## src/rtl/mem_access_stage_if.sv

```systemverilog
// Data-memory request/grant/response bus between mem_access_stage (master) and
// the data memory (slave).
interface mem_access_stage_if #(
  parameter int XLEN = 32
);
  localparam int NB = XLEN / 8;

  logic            o_dmem_req;
  logic            i_dmem_gnt;
  logic [XLEN-1:0] o_dmem_addr;
  logic            o_dmem_we;
  logic [NB-1:0]   o_dmem_be;
  logic [XLEN-1:0] o_dmem_wdata;
  logic            i_dmem_rvalid;
  logic [XLEN-1:0] i_dmem_rdata;

  modport master (
    output o_dmem_req, o_dmem_addr, o_dmem_we, o_dmem_be, o_dmem_wdata,
    input  i_dmem_gnt, i_dmem_rvalid, i_dmem_rdata
  );

  modport slave (
    input  o_dmem_req, o_dmem_addr, o_dmem_we, o_dmem_be, o_dmem_wdata,
    output i_dmem_gnt, i_dmem_rvalid, i_dmem_rdata
  );
endinterface

```

## src/rtl/mem_access_stage.sv

```systemverilog
// Memory-access pipeline stage: dmem handshake, byte-lane alignment, load extension.
// Define MEM_MISALIGN_TRAP_EN to trap misaligned accesses instead of issuing them.
module mem_access_stage #(
  parameter int XLEN = 32,
  parameter int RW   = 6
) (
  input  logic               i_clk,
  input  logic               i_rst,
  input  logic               i_valid,
  output logic               o_ready,
  input  logic               i_writeback,
  input  logic [RW-1:0]      i_rd,
  input  logic               i_mem_r,
  input  logic               i_mem_w,
  input  logic               i_mem_rdu,
  input  logic [1:0]         i_size,
  input  logic [XLEN-1:0]    i_alu_result,
  input  logic [XLEN-1:0]    i_wdata,
  mem_access_stage_if.master dmem,
  output logic               o_valid,
  output logic               o_writeback,
  output logic [RW-1:0]      o_rd,
  output logic [XLEN-1:0]    o_data,
  output logic               o_misalign
);
  localparam int NB = XLEN / 8;
  localparam int OW = $clog2(NB);

  typedef enum logic [1:0] {IDLE, REQ, RESP, DONE} state_t;

  state_t          state_q, state_d;
  logic [OW-1:0]   off_q, off_d;
  logic [1:0]      size_q, size_d;
  logic            rdu_q, rdu_d;
  logic [RW-1:0]   rd_q, rd_d;
  logic            wb_q, wb_d;
  logic            valid_q, valid_d;
  logic            wbo_q, wbo_d;
  logic [RW-1:0]   rdo_q, rdo_d;
  logic [XLEN-1:0] data_q, data_d;
  logic            mis_q, mis_d;
  logic            req_q, req_d;
  logic            dwe_q, dwe_d;
  logic [NB-1:0]   be_q, be_d;
  logic [XLEN-1:0] addr_q, addr_d;
  logic [XLEN-1:0] dwdata_q, dwdata_d;

  logic [OW-1:0]   off_in;
  logic [15:0]     mask16;
  logic [NB-1:0]   be_in;
  logic [XLEN-1:0] wdata_in;
  logic [XLEN-1:0] addr_in;
  logic            trap_in;
  logic [XLEN-1:0] rot;
  logic [6:0]      sh;
  logic [XLEN-1:0] shl;
  logic signed [XLEN-1:0] sext;
  logic [XLEN-1:0] ext;

  always_comb begin
    off_in = i_alu_result[OW-1:0];
    case (i_size)
      2'd0:    mask16 = 16'h0001;
      2'd1:    mask16 = 16'h0003;
      2'd2:    mask16 = 16'h000F;
      default: mask16 = 16'h00FF;
    endcase
    // Lanes shifted past NB-1 fall off the top of the enable vector.
    be_in    = NB'(mask16 << off_in);
    wdata_in = i_wdata << {off_in, 3'b000};
    addr_in  = {i_alu_result[XLEN-1:OW], {OW{1'b0}}};
  end

`ifdef MEM_MISALIGN_TRAP_EN
  assign trap_in = |(off_in & OW'((32'd1 << i_size) - 32'd1));
`else
  assign trap_in = 1'b0;
`endif

  // Rotate read data so the addressed lane lands at byte 0, wrapping in the word.
  genvar gi;
  generate
    for (gi = 0; gi < NB; gi++) begin : g_lane
      logic [OW-1:0] src;
      assign src = OW'(gi) + off_q;
      assign rot[8*gi +: 8] = dmem.i_dmem_rdata[{src, 3'b000} +: 8];
    end
  endgenerate

  always_comb begin
    case (size_q)
      2'd0:    sh = 7'(XLEN - 8);
      2'd1:    sh = 7'(XLEN - 16);
      2'd2:    sh = 7'(XLEN - 32);
      default: sh = 7'd0;
    endcase
    shl  = rot << sh;
    sext = $signed(shl) >>> sh;
    ext  = rdu_q ? (shl >> sh) : sext;
  end

  always_comb begin
    state_d  = state_q;
    off_d    = off_q;
    size_d   = size_q;
    rdu_d    = rdu_q;
    rd_d     = rd_q;
    wb_d     = wb_q;
    addr_d   = addr_q;
    dwdata_d = dwdata_q;
    valid_d  = 1'b0;
    wbo_d    = 1'b0;
    rdo_d    = '0;
    data_d   = '0;
    mis_d    = 1'b0;
    req_d    = 1'b0;
    dwe_d    = 1'b0;
    be_d     = '0;
    case (state_q)
      IDLE: begin
        if (i_valid) begin
          if (i_mem_r || i_mem_w) begin
            off_d  = off_in;
            size_d = i_size;
            rdu_d  = i_mem_rdu;
            rd_d   = i_rd;
            wb_d   = i_writeback;
            if (trap_in) begin
              state_d = DONE;
              valid_d = 1'b1;
              mis_d   = 1'b1;
              rdo_d   = i_rd;
              data_d  = i_alu_result;
            end else begin
              state_d  = REQ;
              req_d    = 1'b1;
              dwe_d    = i_mem_w;
              be_d     = be_in;
              addr_d   = addr_in;
              dwdata_d = wdata_in;
            end
          end else begin
            valid_d = 1'b1;
            wbo_d   = i_writeback;
            rdo_d   = i_rd;
            data_d  = i_alu_result;
          end
        end
      end
      REQ: begin
        if (dmem.i_dmem_gnt) begin
          if (dwe_q) begin
            state_d = DONE;
            valid_d = 1'b1;
            rdo_d   = rd_q;
          end else begin
            state_d = RESP;
          end
        end else begin
          req_d = 1'b1;
          dwe_d = dwe_q;
          be_d  = be_q;
        end
      end
      RESP: begin
        if (dmem.i_dmem_rvalid) begin
          state_d = DONE;
          valid_d = 1'b1;
          wbo_d   = wb_q;
          rdo_d   = rd_q;
          data_d  = ext;
        end
      end
      default: state_d = IDLE;
    endcase
  end

  always_ff @(posedge i_clk or posedge i_rst) begin
    if (i_rst) begin
      state_q  <= IDLE;
      off_q    <= '0;
      size_q   <= '0;
      rdu_q    <= 1'b0;
      rd_q     <= '0;
      wb_q     <= 1'b0;
      valid_q  <= 1'b0;
      wbo_q    <= 1'b0;
      rdo_q    <= '0;
      data_q   <= '0;
      mis_q    <= 1'b0;
      req_q    <= 1'b0;
      dwe_q    <= 1'b0;
      be_q     <= '0;
      addr_q   <= '0;
      dwdata_q <= '0;
    end else begin
      state_q  <= state_d;
      off_q    <= off_d;
      size_q   <= size_d;
      rdu_q    <= rdu_d;
      rd_q     <= rd_d;
      wb_q     <= wb_d;
      valid_q  <= valid_d;
      wbo_q    <= wbo_d;
      rdo_q    <= rdo_d;
      data_q   <= data_d;
      mis_q    <= mis_d;
      req_q    <= req_d;
      dwe_q    <= dwe_d;
      be_q     <= be_d;
      addr_q   <= addr_d;
      dwdata_q <= dwdata_d;
    end
  end

  assign o_ready           = (state_q == IDLE);
  assign o_valid           = valid_q;
  assign o_writeback       = wbo_q;
  assign o_rd              = rdo_q;
  assign o_data            = data_q;
  assign o_misalign        = mis_q;
  assign dmem.o_dmem_req   = req_q;
  assign dmem.o_dmem_we    = dwe_q;
  assign dmem.o_dmem_be    = be_q;
  assign dmem.o_dmem_addr  = addr_q;
  assign dmem.o_dmem_wdata = dwdata_q;
endmodule
```

## src/flat_wrapper.sv

```systemverilog
// flat-port wrapper written by rule: the top's interface ports become plain ports
module mem_access_stage_flat 
#(
  parameter int XLEN = 32,
  parameter int RW   = 6
)
  (i_clk, i_rst, i_valid, o_ready, i_writeback, i_rd, i_mem_r, i_mem_w, i_mem_rdu, i_size, i_alu_result, i_wdata, o_valid, o_writeback, o_rd, o_data, o_misalign, dmem_o_dmem_req, dmem_o_dmem_addr, dmem_o_dmem_we, dmem_o_dmem_be, dmem_o_dmem_wdata, dmem_i_dmem_gnt, dmem_i_dmem_rvalid, dmem_i_dmem_rdata);
  mem_access_stage_if #(.XLEN(XLEN)) dmem_i ();
  input  logic i_clk;
  input  logic i_rst;
  input  logic i_valid;
  output logic o_ready;
  input  logic i_writeback;
  input  logic [RW-1:0] i_rd;
  input  logic i_mem_r;
  input  logic i_mem_w;
  input  logic i_mem_rdu;
  input  logic [1:0] i_size;
  input  logic [XLEN-1:0] i_alu_result;
  input  logic [XLEN-1:0] i_wdata;
  output logic o_valid;
  output logic o_writeback;
  output logic [RW-1:0] o_rd;
  output logic [XLEN-1:0] o_data;
  output logic o_misalign;
  output wire logic [$bits(dmem_i.o_dmem_req)-1:0] dmem_o_dmem_req;
  output wire logic [$bits(dmem_i.o_dmem_addr)-1:0] dmem_o_dmem_addr;
  output wire logic [$bits(dmem_i.o_dmem_we)-1:0] dmem_o_dmem_we;
  output wire logic [$bits(dmem_i.o_dmem_be)-1:0] dmem_o_dmem_be;
  output wire logic [$bits(dmem_i.o_dmem_wdata)-1:0] dmem_o_dmem_wdata;
  input wire logic [$bits(dmem_i.i_dmem_gnt)-1:0] dmem_i_dmem_gnt;
  input wire logic [$bits(dmem_i.i_dmem_rvalid)-1:0] dmem_i_dmem_rvalid;
  input wire logic [$bits(dmem_i.i_dmem_rdata)-1:0] dmem_i_dmem_rdata;
  assign dmem_o_dmem_req = dmem_i.o_dmem_req;
  assign dmem_o_dmem_addr = dmem_i.o_dmem_addr;
  assign dmem_o_dmem_we = dmem_i.o_dmem_we;
  assign dmem_o_dmem_be = dmem_i.o_dmem_be;
  assign dmem_o_dmem_wdata = dmem_i.o_dmem_wdata;
  assign dmem_i.i_dmem_gnt = dmem_i_dmem_gnt;
  assign dmem_i.i_dmem_rvalid = dmem_i_dmem_rvalid;
  assign dmem_i.i_dmem_rdata = dmem_i_dmem_rdata;
  mem_access_stage #(.XLEN(XLEN), .RW(RW)) u_core (.i_clk(i_clk), .i_rst(i_rst), .i_valid(i_valid), .o_ready(o_ready), .i_writeback(i_writeback), .i_rd(i_rd), .i_mem_r(i_mem_r), .i_mem_w(i_mem_w), .i_mem_rdu(i_mem_rdu), .i_size(i_size), .i_alu_result(i_alu_result), .i_wdata(i_wdata), .dmem(dmem_i), .o_valid(o_valid), .o_writeback(o_writeback), .o_rd(o_rd), .o_data(o_data), .o_misalign(o_misalign));
endmodule
```

## config.mk

```make
export PLATFORM = asap7
export DESIGN_NAME = mem_access_stage_flat
export DESIGN_NICKNAME = d
export VERILOG_FILES = /design/src/rtl/mem_access_stage_if.sv /design/src/rtl/mem_access_stage.sv /design/src/flat_wrapper.sv
export SDC_FILE = /design/constraint.sdc
export NUM_CORES = 1
export LEC_CHECK = 0
export BUFFER_PORTS_ARGS = -buffer_cell BUFx2_ASAP7_75t_R
export CORE_MARGIN = 1.2
export CORE_UTILIZATION = 45
export CORNER = BC
export CTS_BUF_LIST = BUFx16f_ASAP7_75t_R
export DETAILED_ROUTE_END_ITERATION = 7
export PLACE_DENSITY = 0.74
export SYNTH_ARGS = -nofsm -noshare
export SYNTH_HDL_FRONTEND = slang
export SYNTH_SLANG_ARGS = --single-unit
```

## constraint.sdc

```tcl
# times in ps, capacitances in fF
create_clock -name i_clk -period 220 [get_ports i_clk]
set_clock_uncertainty 10 [all_clocks]
set_input_delay 11 -clock i_clk [delete_from_list [all_inputs] [get_ports i_clk]]
set_output_delay 11 -clock i_clk [all_outputs]
set_load 2 [all_outputs]
```

==> flow_summary_export.csv, run 1 <==
group,metric,value,unit
run_status,status,"complete, but fails checks",
run_status,violations,"negative hold slack",
logic_synthesis,synth_flop_cell,"DFFASRHQNx1",
routing,route.vias.total,8932,
placed_design,preCtsSetupSlack,17.5,ps
logic_synthesis,synth_area_leaders,"DFFASRHQNx1 (47%), OA21x2 (6.1%), INVx1 (5.8%)",
clock_network,htree_levels,4,
timing,slew_violations,0,
setup_path,cp_max_fo,28,
final_layout,fill_cells,1165,
timing,fin_tns_setup,0,ps
global_route,grt_pass1_wl,4360,um
global_route,grt_pass1_vias,8583,
routing,routed_wl,2830,um
setup_path,cp.required,240,ps
setup_path,crit_chain,"BUFx4f, AND2x2, AOI211x1, AO21x1, BUFx2, OA21x2, BUFx2, NAND2x1",
final_layout,syn_to_final_growth,49.2,%
timing,tightest_slew,121,ps
power_and_ir_drop,p_leak,78.5,nW
logic_synthesis,synth_top_cell_area_share,0.470,
placed_design,portBuffers,221,
setup_path,crit_arrival,238,ps
timing,setup_ws,2.61,ps
logic_synthesis,yosys_warnings,1,
logic_synthesis,syn-mean-instance-area,0.135,sq um
setup_path,start_kind,"register",
global_route,grt_max_degree,36,
clock_network,cts_tree,"built",
placed_design,gp_congestion,0.570,
routing,viasPerCell,6.26,
clock_network,clockBufferDepth,2,
final_layout,post_route_cells_drive_above_1_share,0.535,
logic_synthesis,netlist_instances,726,
logic_synthesis,yosys.area.top_type,"DFFASRHQNx1",
floorplanning,core_area,214,sq um
floorplanning,start_util,0.459,
routing,drc_errors,0,
power_and_ir_drop,p_clk_frac,0.245,
power_and_ir_drop,seqPwrFrac,0.284,
setup_path,crit_path_max_incr_delay,57,ps
setup_path,critPathKind,"register to register",
routing,dr.pass1.iters,4,
timing,fmax,4600,MHz
placed_design,place_area,122,sq um
floorplanning,io_pins,225,
logic_synthesis,async_reset_ff_frac,1.00,
clock_network,clock-root-buffer,"BUFx16f",
floorplanning,fp.dieArea,295,sq um
floorplanning,row_count,54,
global_route,overflow,0,
placed_design,hpwl,1970,um
power_and_ir_drop,p_switching,0.00174,W
final_layout,diodes,0,
final_layout,fin_nets,1419,
clock_network,path_clk_slew,9,ps
global_route,track_usage,0.115,
timing,max_slew_margin,0.621,
logic_synthesis,ys_ff_latch,122,
clock_network,worstSkewPairLatency,47,ps
clock_network,cts_buffers,17,
power_and_ir_drop,pwr-share-comb,0.471,
setup_path,cp_slowest_cell,"DFFASRHQNx1",
timing,setup-violations-final,0,
timing,whs,-1.94,ps
timing,fin_crit_sh,0.988,
timing,post-route-min-period,217,ps
floorplanning,die_h,17.2,um
routing,avgRoutedWirePerCell,1.99,um
setup_path,cpMostUsedCell,"BUFx2",
routing,drtIter0Drc,236,
logic_synthesis,netlist_area,98.3,sq um
final_layout,final_cell_area,147,sq um
setup_path,crit_path_end_kind,"register",
power_and_ir_drop,internal_power,0.00312,W
clock_network,cts.sinks,122,
power_and_ir_drop,p_sw_frac,0.358,
final_layout,ff_latch_area,46.2,sq um
job,cap_violations,0,
floorplanning,die_x,17.2,um
logic_synthesis,ys_types,28,
timing,hold_viol_final,3,
logic_synthesis,ys_seq_area_frac,0.470,
min_path,hp-class,"input port to register",
final_layout,multi_input_area,42.4,sq um
power_and_ir_drop,ir_drop,12700,uV
routing,ant_nets,0,
power_and_ir_drop,p_per_area,33100,nW/um^2
timing,rsz0062_at_grt,"yes",
-- final cells by class --
type                            instances  area share
Clock buffer                           17      0.0372
Clock inverter                         15     0.00984
Inverter                              133      0.0402
Multi-Input combinational cell        420       0.289
Sequential cell                       122       0.315
Tap cell                              108      0.0215
Tie cell                              125      0.0373
Timing Repair Buffer                  487       0.250
-- registers in the layout, indices dropped and copies added (netlist names) --
register                  cells
u_core.dmem.o_dmem_be         4
u_core.dmem.o_dmem_req        1
u_core.wb_q                   1
u_core.dmem.o_dmem_wdata     32
u_core.dmem.o_dmem_we         1
u_core.o_valid                1
u_core.dmem.o_dmem_addr      30
u_core.o_writeback            1
u_core.state_q                2
u_core.off_q                  2
u_core.size_q                 2
u_core.rd_q                   6
u_core.rdu_q                  1
u_core.o_rd                   6
u_core.o_data                32
-- Yosys cell counts, types with 5 or more instances --
master       count
OAI21x1         11
AO221x1         24
OA211x2         11
NAND2x1         39
OR2x2           46
NOR2x1          18
AND2x2          64
AO32x1          16
AND3x1           5
AOI211x1         7
AO22x1           9
OR3x1           11
DFFASRHQNx1    122
OA21x2          59
AO21x1          65
BUFx2           42
INVx1          131
AOI21x1         30
BUFx3            5
-- what timing repair did --
| item | 4_1_cts | 5_1_grt |
|---|---|---|
| gates resized for setup | 0 | 10 |
| hold endpoints to repair | 153 | 6 |
| endpoints found under the setup margin | 0 | 13 |
| hold buffers | 237 | 7 |
| setup buffers | 0 | 1 |
-- logic make-up after synthesis --
family,count (synthesis),share of synthesized area
DFF,122,0.470
and+or+nand+nor,184,0.164
buffers and inverters,182,0.0983
AOI/OAI and AO/OA,236,0.266
other,2,0.000890
-- cell usage in the layout, fill, tap and decap left out, types with 18 or more instances in the layout --
| cell type | n |
|---|---|
| AND2x2 | 64 |
| AO21x1 | 65 |
| AO221x1 | 24 |
| AOI21x1 | 30 |
| BUFx2 | 465 |
| DFFASRHQNx1 | 122 |
| INVx1 | 130 |
| NAND2x1 | 39 |
| NOR2x1 | 18 |
| OA21x2 | 59 |
| OR2x2 | 46 |
| TIEHIx1 | 122 |
-- power by group through the flow --
stage          combinational [W]  clock [W]  sequential [W]
2_1_floorplan            0.00158          0         0.00137
3_3_place_gp             0.00207          0         0.00138
3_5_place_dp             0.00209          0         0.00139
4_1_cts                  0.00226    0.00120         0.00138
5_1_grt                  0.00240    0.00123         0.00140
6_report                 0.00229    0.00119         0.00138
-- final timing paths --
path                                                               from                                      end  slack (ps)  cells past startpoint
worst max-delay path                        u_core.off_q[0]$_DFFE_PP0P_               u_core.o_data[9]$_DFF_PP0_           3                      8
worst min-delay path                               dmem_i_dmem_rdata[5]              u_core.o_data[13]$_DFF_PP0_          -2                      5
worst max register to register              u_core.off_q[0]$_DFFE_PP0P_               u_core.o_data[9]$_DFF_PP0_           3                      8
worst min register to register  u_core.dmem.o_dmem_wdata[8]$_DFFE_PP0P_  u_core.dmem.o_dmem_wdata[8]$_DFFE_PP0P_          29                      1
max in group asynchronous                                         i_rst                 u_core.o_rd[0]$_DFF_PP0_         132                      6
min in group asynchronous                                         i_rst                 u_core.o_valid$_DFF_PP0_          13                      6
-- routing by layer --
layer | global-route usage | vias to the layer above | routed length (um)
M1 | - | 3402 | -
M3 | 0.237 | 631 | 1420
M7 | 0 | - | 0
M2 | 0.243 | 4764 | 941
M5 | 0.0447 | 0 | 146
M4 | 0.0388 | 135 | 328
M6 | 0 | 0 | 0
-- worst max-delay path, delay by kind of cell, from the launching register on --
| kind | cells | cell delay [ps] |
|---|---|---|
| AOI/OAI and AO/OA | 3 | 43 |
| and+or+nand+nor | 2 | 28 |
| buffers and inverters | 3 | 58 |
| DFF | 1 | 57 |
-- through the flow --
| step | util | power [W] | cells |
|---|---|---|---|
| after detailed placement | 0.567 | 0.00347 | 1150 |
| after CTS | 0.680 | 0.00484 | 1419 |
| after floorplan | - | 0.00295 | 849 |
| after global routing | 0.685 | 0.00503 | 1427 |
| final | 0.685 | 0.00486 | 1427 |
| after global placement | 0.567 | 0.00346 | 1150 |
(Power assumes the default switching activity.)
==> run 2, diff against run 1 <==
--- a/config.mk
+++ b/config.mk
@@ -5,6 +5,8 @@
 export SDC_FILE = /design/constraint.sdc
 export NUM_CORES = 1
 export LEC_CHECK = 0
+export ABC_AREA = 1
+export ABC_CLOCK_PERIOD_IN_PS = 220
 export BUFFER_PORTS_ARGS = -buffer_cell BUFx2_ASAP7_75t_R
 export CORE_MARGIN = 1.2
 export CORE_UTILIZATION = 45
==> run 2 against run 1 <==
Compared with the run above:
- the flow finishes with violations (negative setup slack)
- hold slack improved by 2.3 ps
- critical path depth up 1
- sequential power is essentially flat
- cell count up 5.0%
- non-clock buffer count grew 35
- core utilization grew 1.2 points
- clock power about the same
- synthesized area increased by 1.6%
- largest power group unchanged
==> flow_summary_export.csv, run 2 <==
group,metric,value,unit
placed_design,numPlacedInstances,1192,
final_layout,diodes,0,
logic_synthesis,ys_types,27,
final_layout,post_route_cells_drive_above_1_share,0.462,
logic_synthesis,ys_seq_area_frac,0.463,
final_layout,fill_cells,1075,
logic_synthesis,ys_ff_latch,122,
timing,fin_tns_setup,-2.90,ps
logic_synthesis,yosys_warnings,1,
power_and_ir_drop,p_leak,77.5,nW
global_route,grt_pass1_vias,8668,
power_and_ir_drop,ir_drop,14100,uV
logic_synthesis,synth-compound-area-share,0.242,
timing,post-route-min-period,223,ps
floorplanning,io_pins,225,
floorplanning,row_count,54,
logic_synthesis,yosys.area.top_type,"DFFASRHQNx1",
setup_path,start_kind,"register",
min_path,hp-start,"dmem_i_dmem_rdata[14]",
setup_path,cp.required,243,ps
final_layout,final_common_cell,"BUFx2",
clock_network,path_clk_slew,9,ps
floorplanning,core_area,217,sq um
min_path,hold_depth,7,
routing,dr.pass1.iters,4,
routing,wl_m2,959,um
routing,ant_nets,0,
routing,drc_errors,0,
logic_synthesis,netlist_area,99.9,sq um
routing,avgRoutedWirePerCell,1.90,um
setup_path,critPathKind,"register to register",
final_layout,layout_common_cells,"BUFx2 (481), INVx1 (148), DFFASRHQNx1 (122), TIEHIx1 (122), AO21x1 (94)",
logic_synthesis,synthTopCellsByCount,"INVx1 (146), DFFASRHQNx1 (122), AO21x1 (94)",
setup_path,reg2reg_depth,9,
clock_network,cts.sinks,122,
timing,max_slew_margin,0.546,
logic_synthesis,synth_xor_area_frac,0.00161,
setup_path,r2r-start,"u_core.off_q[0]$_DFFE_PP0P_",
global_route,track_usage,0.113,
final_layout,final_cell_area,151,sq um
routing,viasPerCell,6.16,
floorplanning,start_util,0.461,
power_and_ir_drop,power,0.00519,W
placed_design,hpwl,1960,um
logic_synthesis,synth_comb_area_leader,"compound AO/OA/AOI/OAI gates",
clock_network,worstSkewPairLatency,46,ps
power_and_ir_drop,p_per_area,34400,nW/um^2
logic_synthesis,synth_top_cell_area_share,0.463,
routing,route.vias.total,9236,
clock_network,clock-root-buffer,"BUFx16f",
min_path,hold_end,"u_core.o_data[14]$_DFF_PP0_",
placed_design,place_area,124,sq um
logic_synthesis,synth.most_common_cell,"INVx1",
global_route,grt_max_degree,48,
logic_synthesis,syn-mean-instance-area,0.131,sq um
min_path,hp-class,"input port to register",
logic_synthesis,synth_flop_cell,"DFFASRHQNx1",
setup_path,r2r_end,"u_core.o_data[28]$_DFF_PP0_",
floorplanning,die_x,17.3,um
final_layout,fin_nets,1491,
logic_synthesis,synth_area_leaders,"DFFASRHQNx1 (46%), AO21x1 (8.2%), INVx1 (6.4%)",
timing,fin_crit_sh,1.01,
routing,routed_wl,2850,um
clock_network,cts_tree,"built",
placed_design,portBuffers,221,
timing,whs,0.397,ps
floorplanning,fp.dieArea,299,sq um
logic_synthesis,synth-adder-area-share,0,
clock_network,clockBufferDepth,2,
logic_synthesis,netlist_instances,761,
run_status,status,"complete, but fails checks",
timing,setup-violations-final,1,
timing,rsz0062_at_grt,"no",
timing,tightest_slew,145,ps
final_layout,syn_to_final_growth,51.2,%
timing,slew_violations,0,
routing,dr_wl_m3,1450,um
timing,fmax,4490,MHz
run_status,violations,"negative setup slack",
final_layout,layout.cells.non_filler,1499,
logic_synthesis,async_reset_ff_frac,1.00,
timing,hold_viol_final,0,
global_route,overflow,0,
clock_network,htree_levels,4,
setup_path,crit_arrival,246,ps
floorplanning,die_h,17.3,um
setup_path,crit_path_end_kind,"register",
routing,dr_wl_m4,335,um
clock_network,cts_buffers,17,
timing,setup_ws,-2.90,ps
logic_synthesis,synth-simple-area-share,0.191,
setup_path,cp_max_fo,26,
placed_design,gp_congestion,0.583,
routing,drtIter0Drc,153,
global_route,grt_pass1_wl,4330,um
job,cap_violations,0,
setup_path,regToRegSetupSlack,-3,ps
run 2: cell count changes in the layout (fill, tap and decap cells not counted), moves of 18 or more:
cell     before  now
INVx1       130  148
BUFx3         9   28
OAI21x1      11   37
NOR2x1       18   66
OR2x2        46   16
NAND2x1      39   72
AO21x1       65   94
AOI21x1      30   11
OA21x2       59   19
AND2x2       64   43
AO22x1        9   36
run 2: final cells by class:
class                      count  area (sq um)  share of cell area
clock buffer                  17          5.45              0.0361
clock inverter                15          1.06             0.00705
inverter                     148          6.55              0.0434
multi-input combinational    442          43.5               0.288
sequential                   122          46.2               0.306
tap                          108          3.15              0.0209
tie                          125          5.47              0.0362
timing repair buffer         522          39.6               0.262
run 2: worst max-delay path by stage:
stage	from	end	slack [ps]	depth (start not counted)
5_1_grt	u_core.off_q[0]$_DFFE_PP0P_	u_core.o_data[16]$_DFF_PP0_	0.9	8
4_1_cts	u_core.off_q[0]$_DFFE_PP0P_	u_core.o_data[28]$_DFF_PP0_	4	8
3_5_place_dp	u_core.off_q[0]$_DFFE_PP0P_	u_core.o_data[13]$_DFF_PP0_	16	7
6_report	u_core.off_q[0]$_DFFE_PP0P_	u_core.o_data[28]$_DFF_PP0_	-3	9
3_3_place_gp	u_core.off_q[0]$_DFFE_PP0P_	u_core.o_data[14]$_DFF_PP0_	19	7
2_1_floorplan	u_core.off_q[0]$_DFFE_PP0P_	u_core.o_data[25]$_DFF_PP0_	9	7
run 2: report_power, final:
part	switching [W]	internal, W
combinational	0.00138	0.00130
clock	0.000425	0.000733
sequential	0.000179	0.00118
total	0.00198	0.00321
run 2: metal layers:
metal  vias up  global-route usage
M1        3526                   -
M2        4884               0.236
M3         695               0.240
M4         129              0.0385
M5           2              0.0350
M6           0                   0
M7           -                   0
run 2: what timing repair did:
item | in CTS | in global routing
setup buffers | 0 | 14
resized for setup | 0 | 7
hold buffers | 246 | 13
endpoints found under the setup margin | 0 | 9
hold endpoints to repair | 162 | 12
run 2: kinds of logic after synthesis:
family,Yosys count
and+or+nand+nor,217
other,2
DFF,122
AOI/OAI and AO/OA,224
buffers and inverters,195
xor gates and xnor gates,1
run 2: critical path, stage by stage, from the launching register on:
cell and delay (ps):
DFFASRHQNx1 53, BUFx3 20, BUFx10 19, AND2x2 20, AOI21x1 7, BUFx2 16, OA21x2 16, BUFx2 14
OAI21x1 9, BUFx2 14
run 2: stage by stage:
step	worst slack [ps]	utilization
4_1_cts	4.27	0.685
3_5_place_dp	16.4	0.572
5_1_grt	0.860	0.697
2_1_floorplan	9.41	-
3_3_place_gp	19.4	0.572
6_report	-2.90	0.697
==> run 3, diff against run 2 <==
--- a/config.mk
+++ b/config.mk
@@ -13,6 +13,7 @@
 export CORNER = BC
 export CTS_BUF_LIST = BUFx16f_ASAP7_75t_R
 export DETAILED_ROUTE_END_ITERATION = 7
+export GPL_TIMING_DRIVEN = 0
 export PLACE_DENSITY = 0.74
 export SYNTH_ARGS = -nofsm -noshare
 export SYNTH_HDL_FRONTEND = slang
==> run 3 against run 2 <==
Compared with the run above:
- the run now ends clean
- clock power is essentially flat
- sequential power is essentially flat
- hold slack improved by 1.6 ps
- non-clock buffer count up 3
- via count is 1.4% higher
- combinational power decreased by 6%
- maximum frequency rose by 3.8%
- power is 3.3% lower
==> flow_summary_export.csv, run 3 (synthesis results as in run 2) <==
group,metric,value,unit
floorplanning,row_count,54,
timing,setup-violations-final,0,
setup_path,crit_path_end_kind,"register",
timing,max_slew_margin,0.716,
clock_network,clock-root-buffer,"BUFx16f",
timing,tightest_slew,90.8,ps
routing,routed_wl,3000,um
setup_path,crit_chain,"NAND2x1, NOR2x1, BUFx3, BUFx2, NOR2x1, AO21x1",
setup_path,cpMostUsedCell,"NOR2x1",
power_and_ir_drop,p_leak,76.3,nW
global_route,track_usage,0.121,
timing,fin_crit_sh,0.976,
timing,fin_tns_setup,0,ps
min_path,hold_end,"u_core.o_data[0]$_DFF_PP0_",
routing,viasPerCell,6.24,
run_status,status,"complete, no violations",
floorplanning,io_pins,225,
final_layout,syn_to_final_growth,50.7,%
final_layout,post_route_cells_drive_above_1_share,0.465,
clock_network,cts_buffers,17,
floorplanning,die_x,17.3,um
global_route,grt_pass1_wl,4600,um
min_path,hp-class,"input port to register",
clock_network,worstSkewPairLatency,46,ps
setup_path,crit_path_max_incr_delay,55,ps
global_route,overflow,0,
floorplanning,fp.dieArea,299,sq um
final_layout,diodes,0,
setup_path,crit_arrival,234,ps
placed_design,numPlacedInstances,1215,
global_route,grt_pass1_vias,8889,
setup_path,reg2reg_depth,6,
final_layout,layout_common_cells,"BUFx2 (510), INVx1 (145), DFFASRHQNx1 (122), TIEHIx1 (122), AO21x1 (93)",
setup_path,critPathKind,"register to register",
setup_path,r2r_end,"u_core.rd_q[2]$_DFFE_PP0P_",
routing,ant_nets,0,
setup_path,start_kind,"register",
placed_design,portBuffers,221,
clock_network,cts.sinks,122,
timing,fmax,4660,MHz
clock_network,path_clk_slew,10,ps
routing,drc_errors,0,
setup_path,r2r-start,"u_core.state_q[1]$_DFFE_PP0P_",
global_route,grt_max_degree,54,
setup_path,cp_max_fo,10,
floorplanning,die_h,17.3,um
timing,setup_ws,5.29,ps
timing,slew_violations,0,
routing,avgRoutedWirePerCell,1.99,um
power_and_ir_drop,p_per_area,33400,nW/um^2
clock_network,htree_levels,4,
routing,route.vias.total,9367,
routing,dr.pass1.iters,4,
placed_design,hpwl,2090,um
placed_design,gp_congestion,0.566,
min_path,hp-start,"dmem_i_dmem_rdata[16]",
setup_path,cp_slowest_cell,"DFFASRHQNx1",
floorplanning,core_area,217,sq um
timing,hold_viol_final,0,
power_and_ir_drop,ir_drop,12500,uV
setup_path,regToRegSetupSlack,5,ps
placed_design,preCtsSetupSlack,-8.33,ps
timing,post-route-min-period,215,ps
final_layout,fin_nets,1494,
clock_network,cts_tree,"built",
clock_network,clockBufferDepth,2,
final_layout,fill_cells,1115,
setup_path,cp.required,239,ps
final_layout,layout.cells.non_filler,1502,
job,cap_violations,0,
timing,rsz0062_at_grt,"no",
final_layout,final_common_cell,"BUFx2",
floorplanning,start_util,0.461,
routing,drtIter0Drc,142,
min_path,hold_depth,5,
## run 3: cell types whose count changed in the layout (fill, tap and decap cells not counted), moves of 2 or more
cell and delta:
INVx2 +4, BUFx3 -18, INVx1 -3, BUFx6f -7, BUFx16f +2, INVx4 +2
BUFx2 +29, INVx3 -2
## run 3: critical path: cells and delay by family (launching register included)
family	cells	cell delay (ps)
compound gates	1	14
buf+inv	2	59
flops	1	55
simple gates	3	56
## run 3: through the flow
stage	area, sq um	hold slack (ps)	util	total power, W
6_report	151	2.02	0.695	0.00502
5_1_grt	151	1.91	0.695	0.00518
4_1_cts	150	-0.362	0.694	0.00498
3_5_place_dp	125	15.2	0.578	0.00366
3_3_place_gp	125	15.9	0.575	0.00364
2_1_floorplan	105	2.64	-	0.00307
## run 3: where the power goes
group / internal [W] / total, W / switching [W]
combinational: 0.00115 / 0.00252 / 0.00137
sequential: 0.00118 / 0.00134 / 0.000164
clock: 0.000732 / 0.00116 / 0.000429
## run 3: layer usage
layer | track usage | wire length, um
M2 | 0.252 | 981
M7 | 0 | 0
M5 | 0.0409 | 143
M3 | 0.254 | 1500
M4 | 0.0422 | 371
M6 | 0 | 0
## run 3: area by class of cell
type	instances	area, sq um	share of cell area
plain buffers	47	3.67	0.0244
clock buffers	17	5.45	0.0362
clock inverters	15	1.05	0.00697
inverters	148	6.59	0.0438
multi-input cells	442	43.4	0.289
flip-flops and latches	122	46.2	0.307
well taps	108	3.15	0.0209
tie cells	125	5.47	0.0363
repair buffers	478	35.5	0.236
## run 3: worst max path at each step
stage	cells past startpoint	to	slack (ps)	start
2_1_floorplan	7	u_core.o_data[25]$_DFF_PP0_	9	u_core.off_q[0]$_DFFE_PP0P_
3_3_place_gp	8	u_core.o_data[9]$_DFF_PP0_	-6	u_core.off_q[0]$_DFFE_PP0P_
3_5_place_dp	8	u_core.o_data[14]$_DFF_PP0_	-8	u_core.off_q[0]$_DFFE_PP0P_
4_1_cts	6	u_core.rd_q[2]$_DFFE_PP0P_	2	u_core.state_q[1]$_DFFE_PP0P_
5_1_grt	8	u_core.o_data[9]$_DFF_PP0_	0.2	u_core.off_q[0]$_DFFE_PP0P_
6_report	6	u_core.rd_q[2]$_DFFE_PP0P_	5	u_core.state_q[1]$_DFFE_PP0P_
## run 3: timing repair
| item | 4_1_cts | 5_1_grt |
|---|---|---|
| hold endpoints to repair | 145 | 0 |
| gates resized for setup | 0 | 9 |
| pin swaps | 1 | 1 |
| endpoints found under the setup margin | 15 | 56 |
| hold buffers | 251 | 0 |
| setup buffers | 2 | 2 |
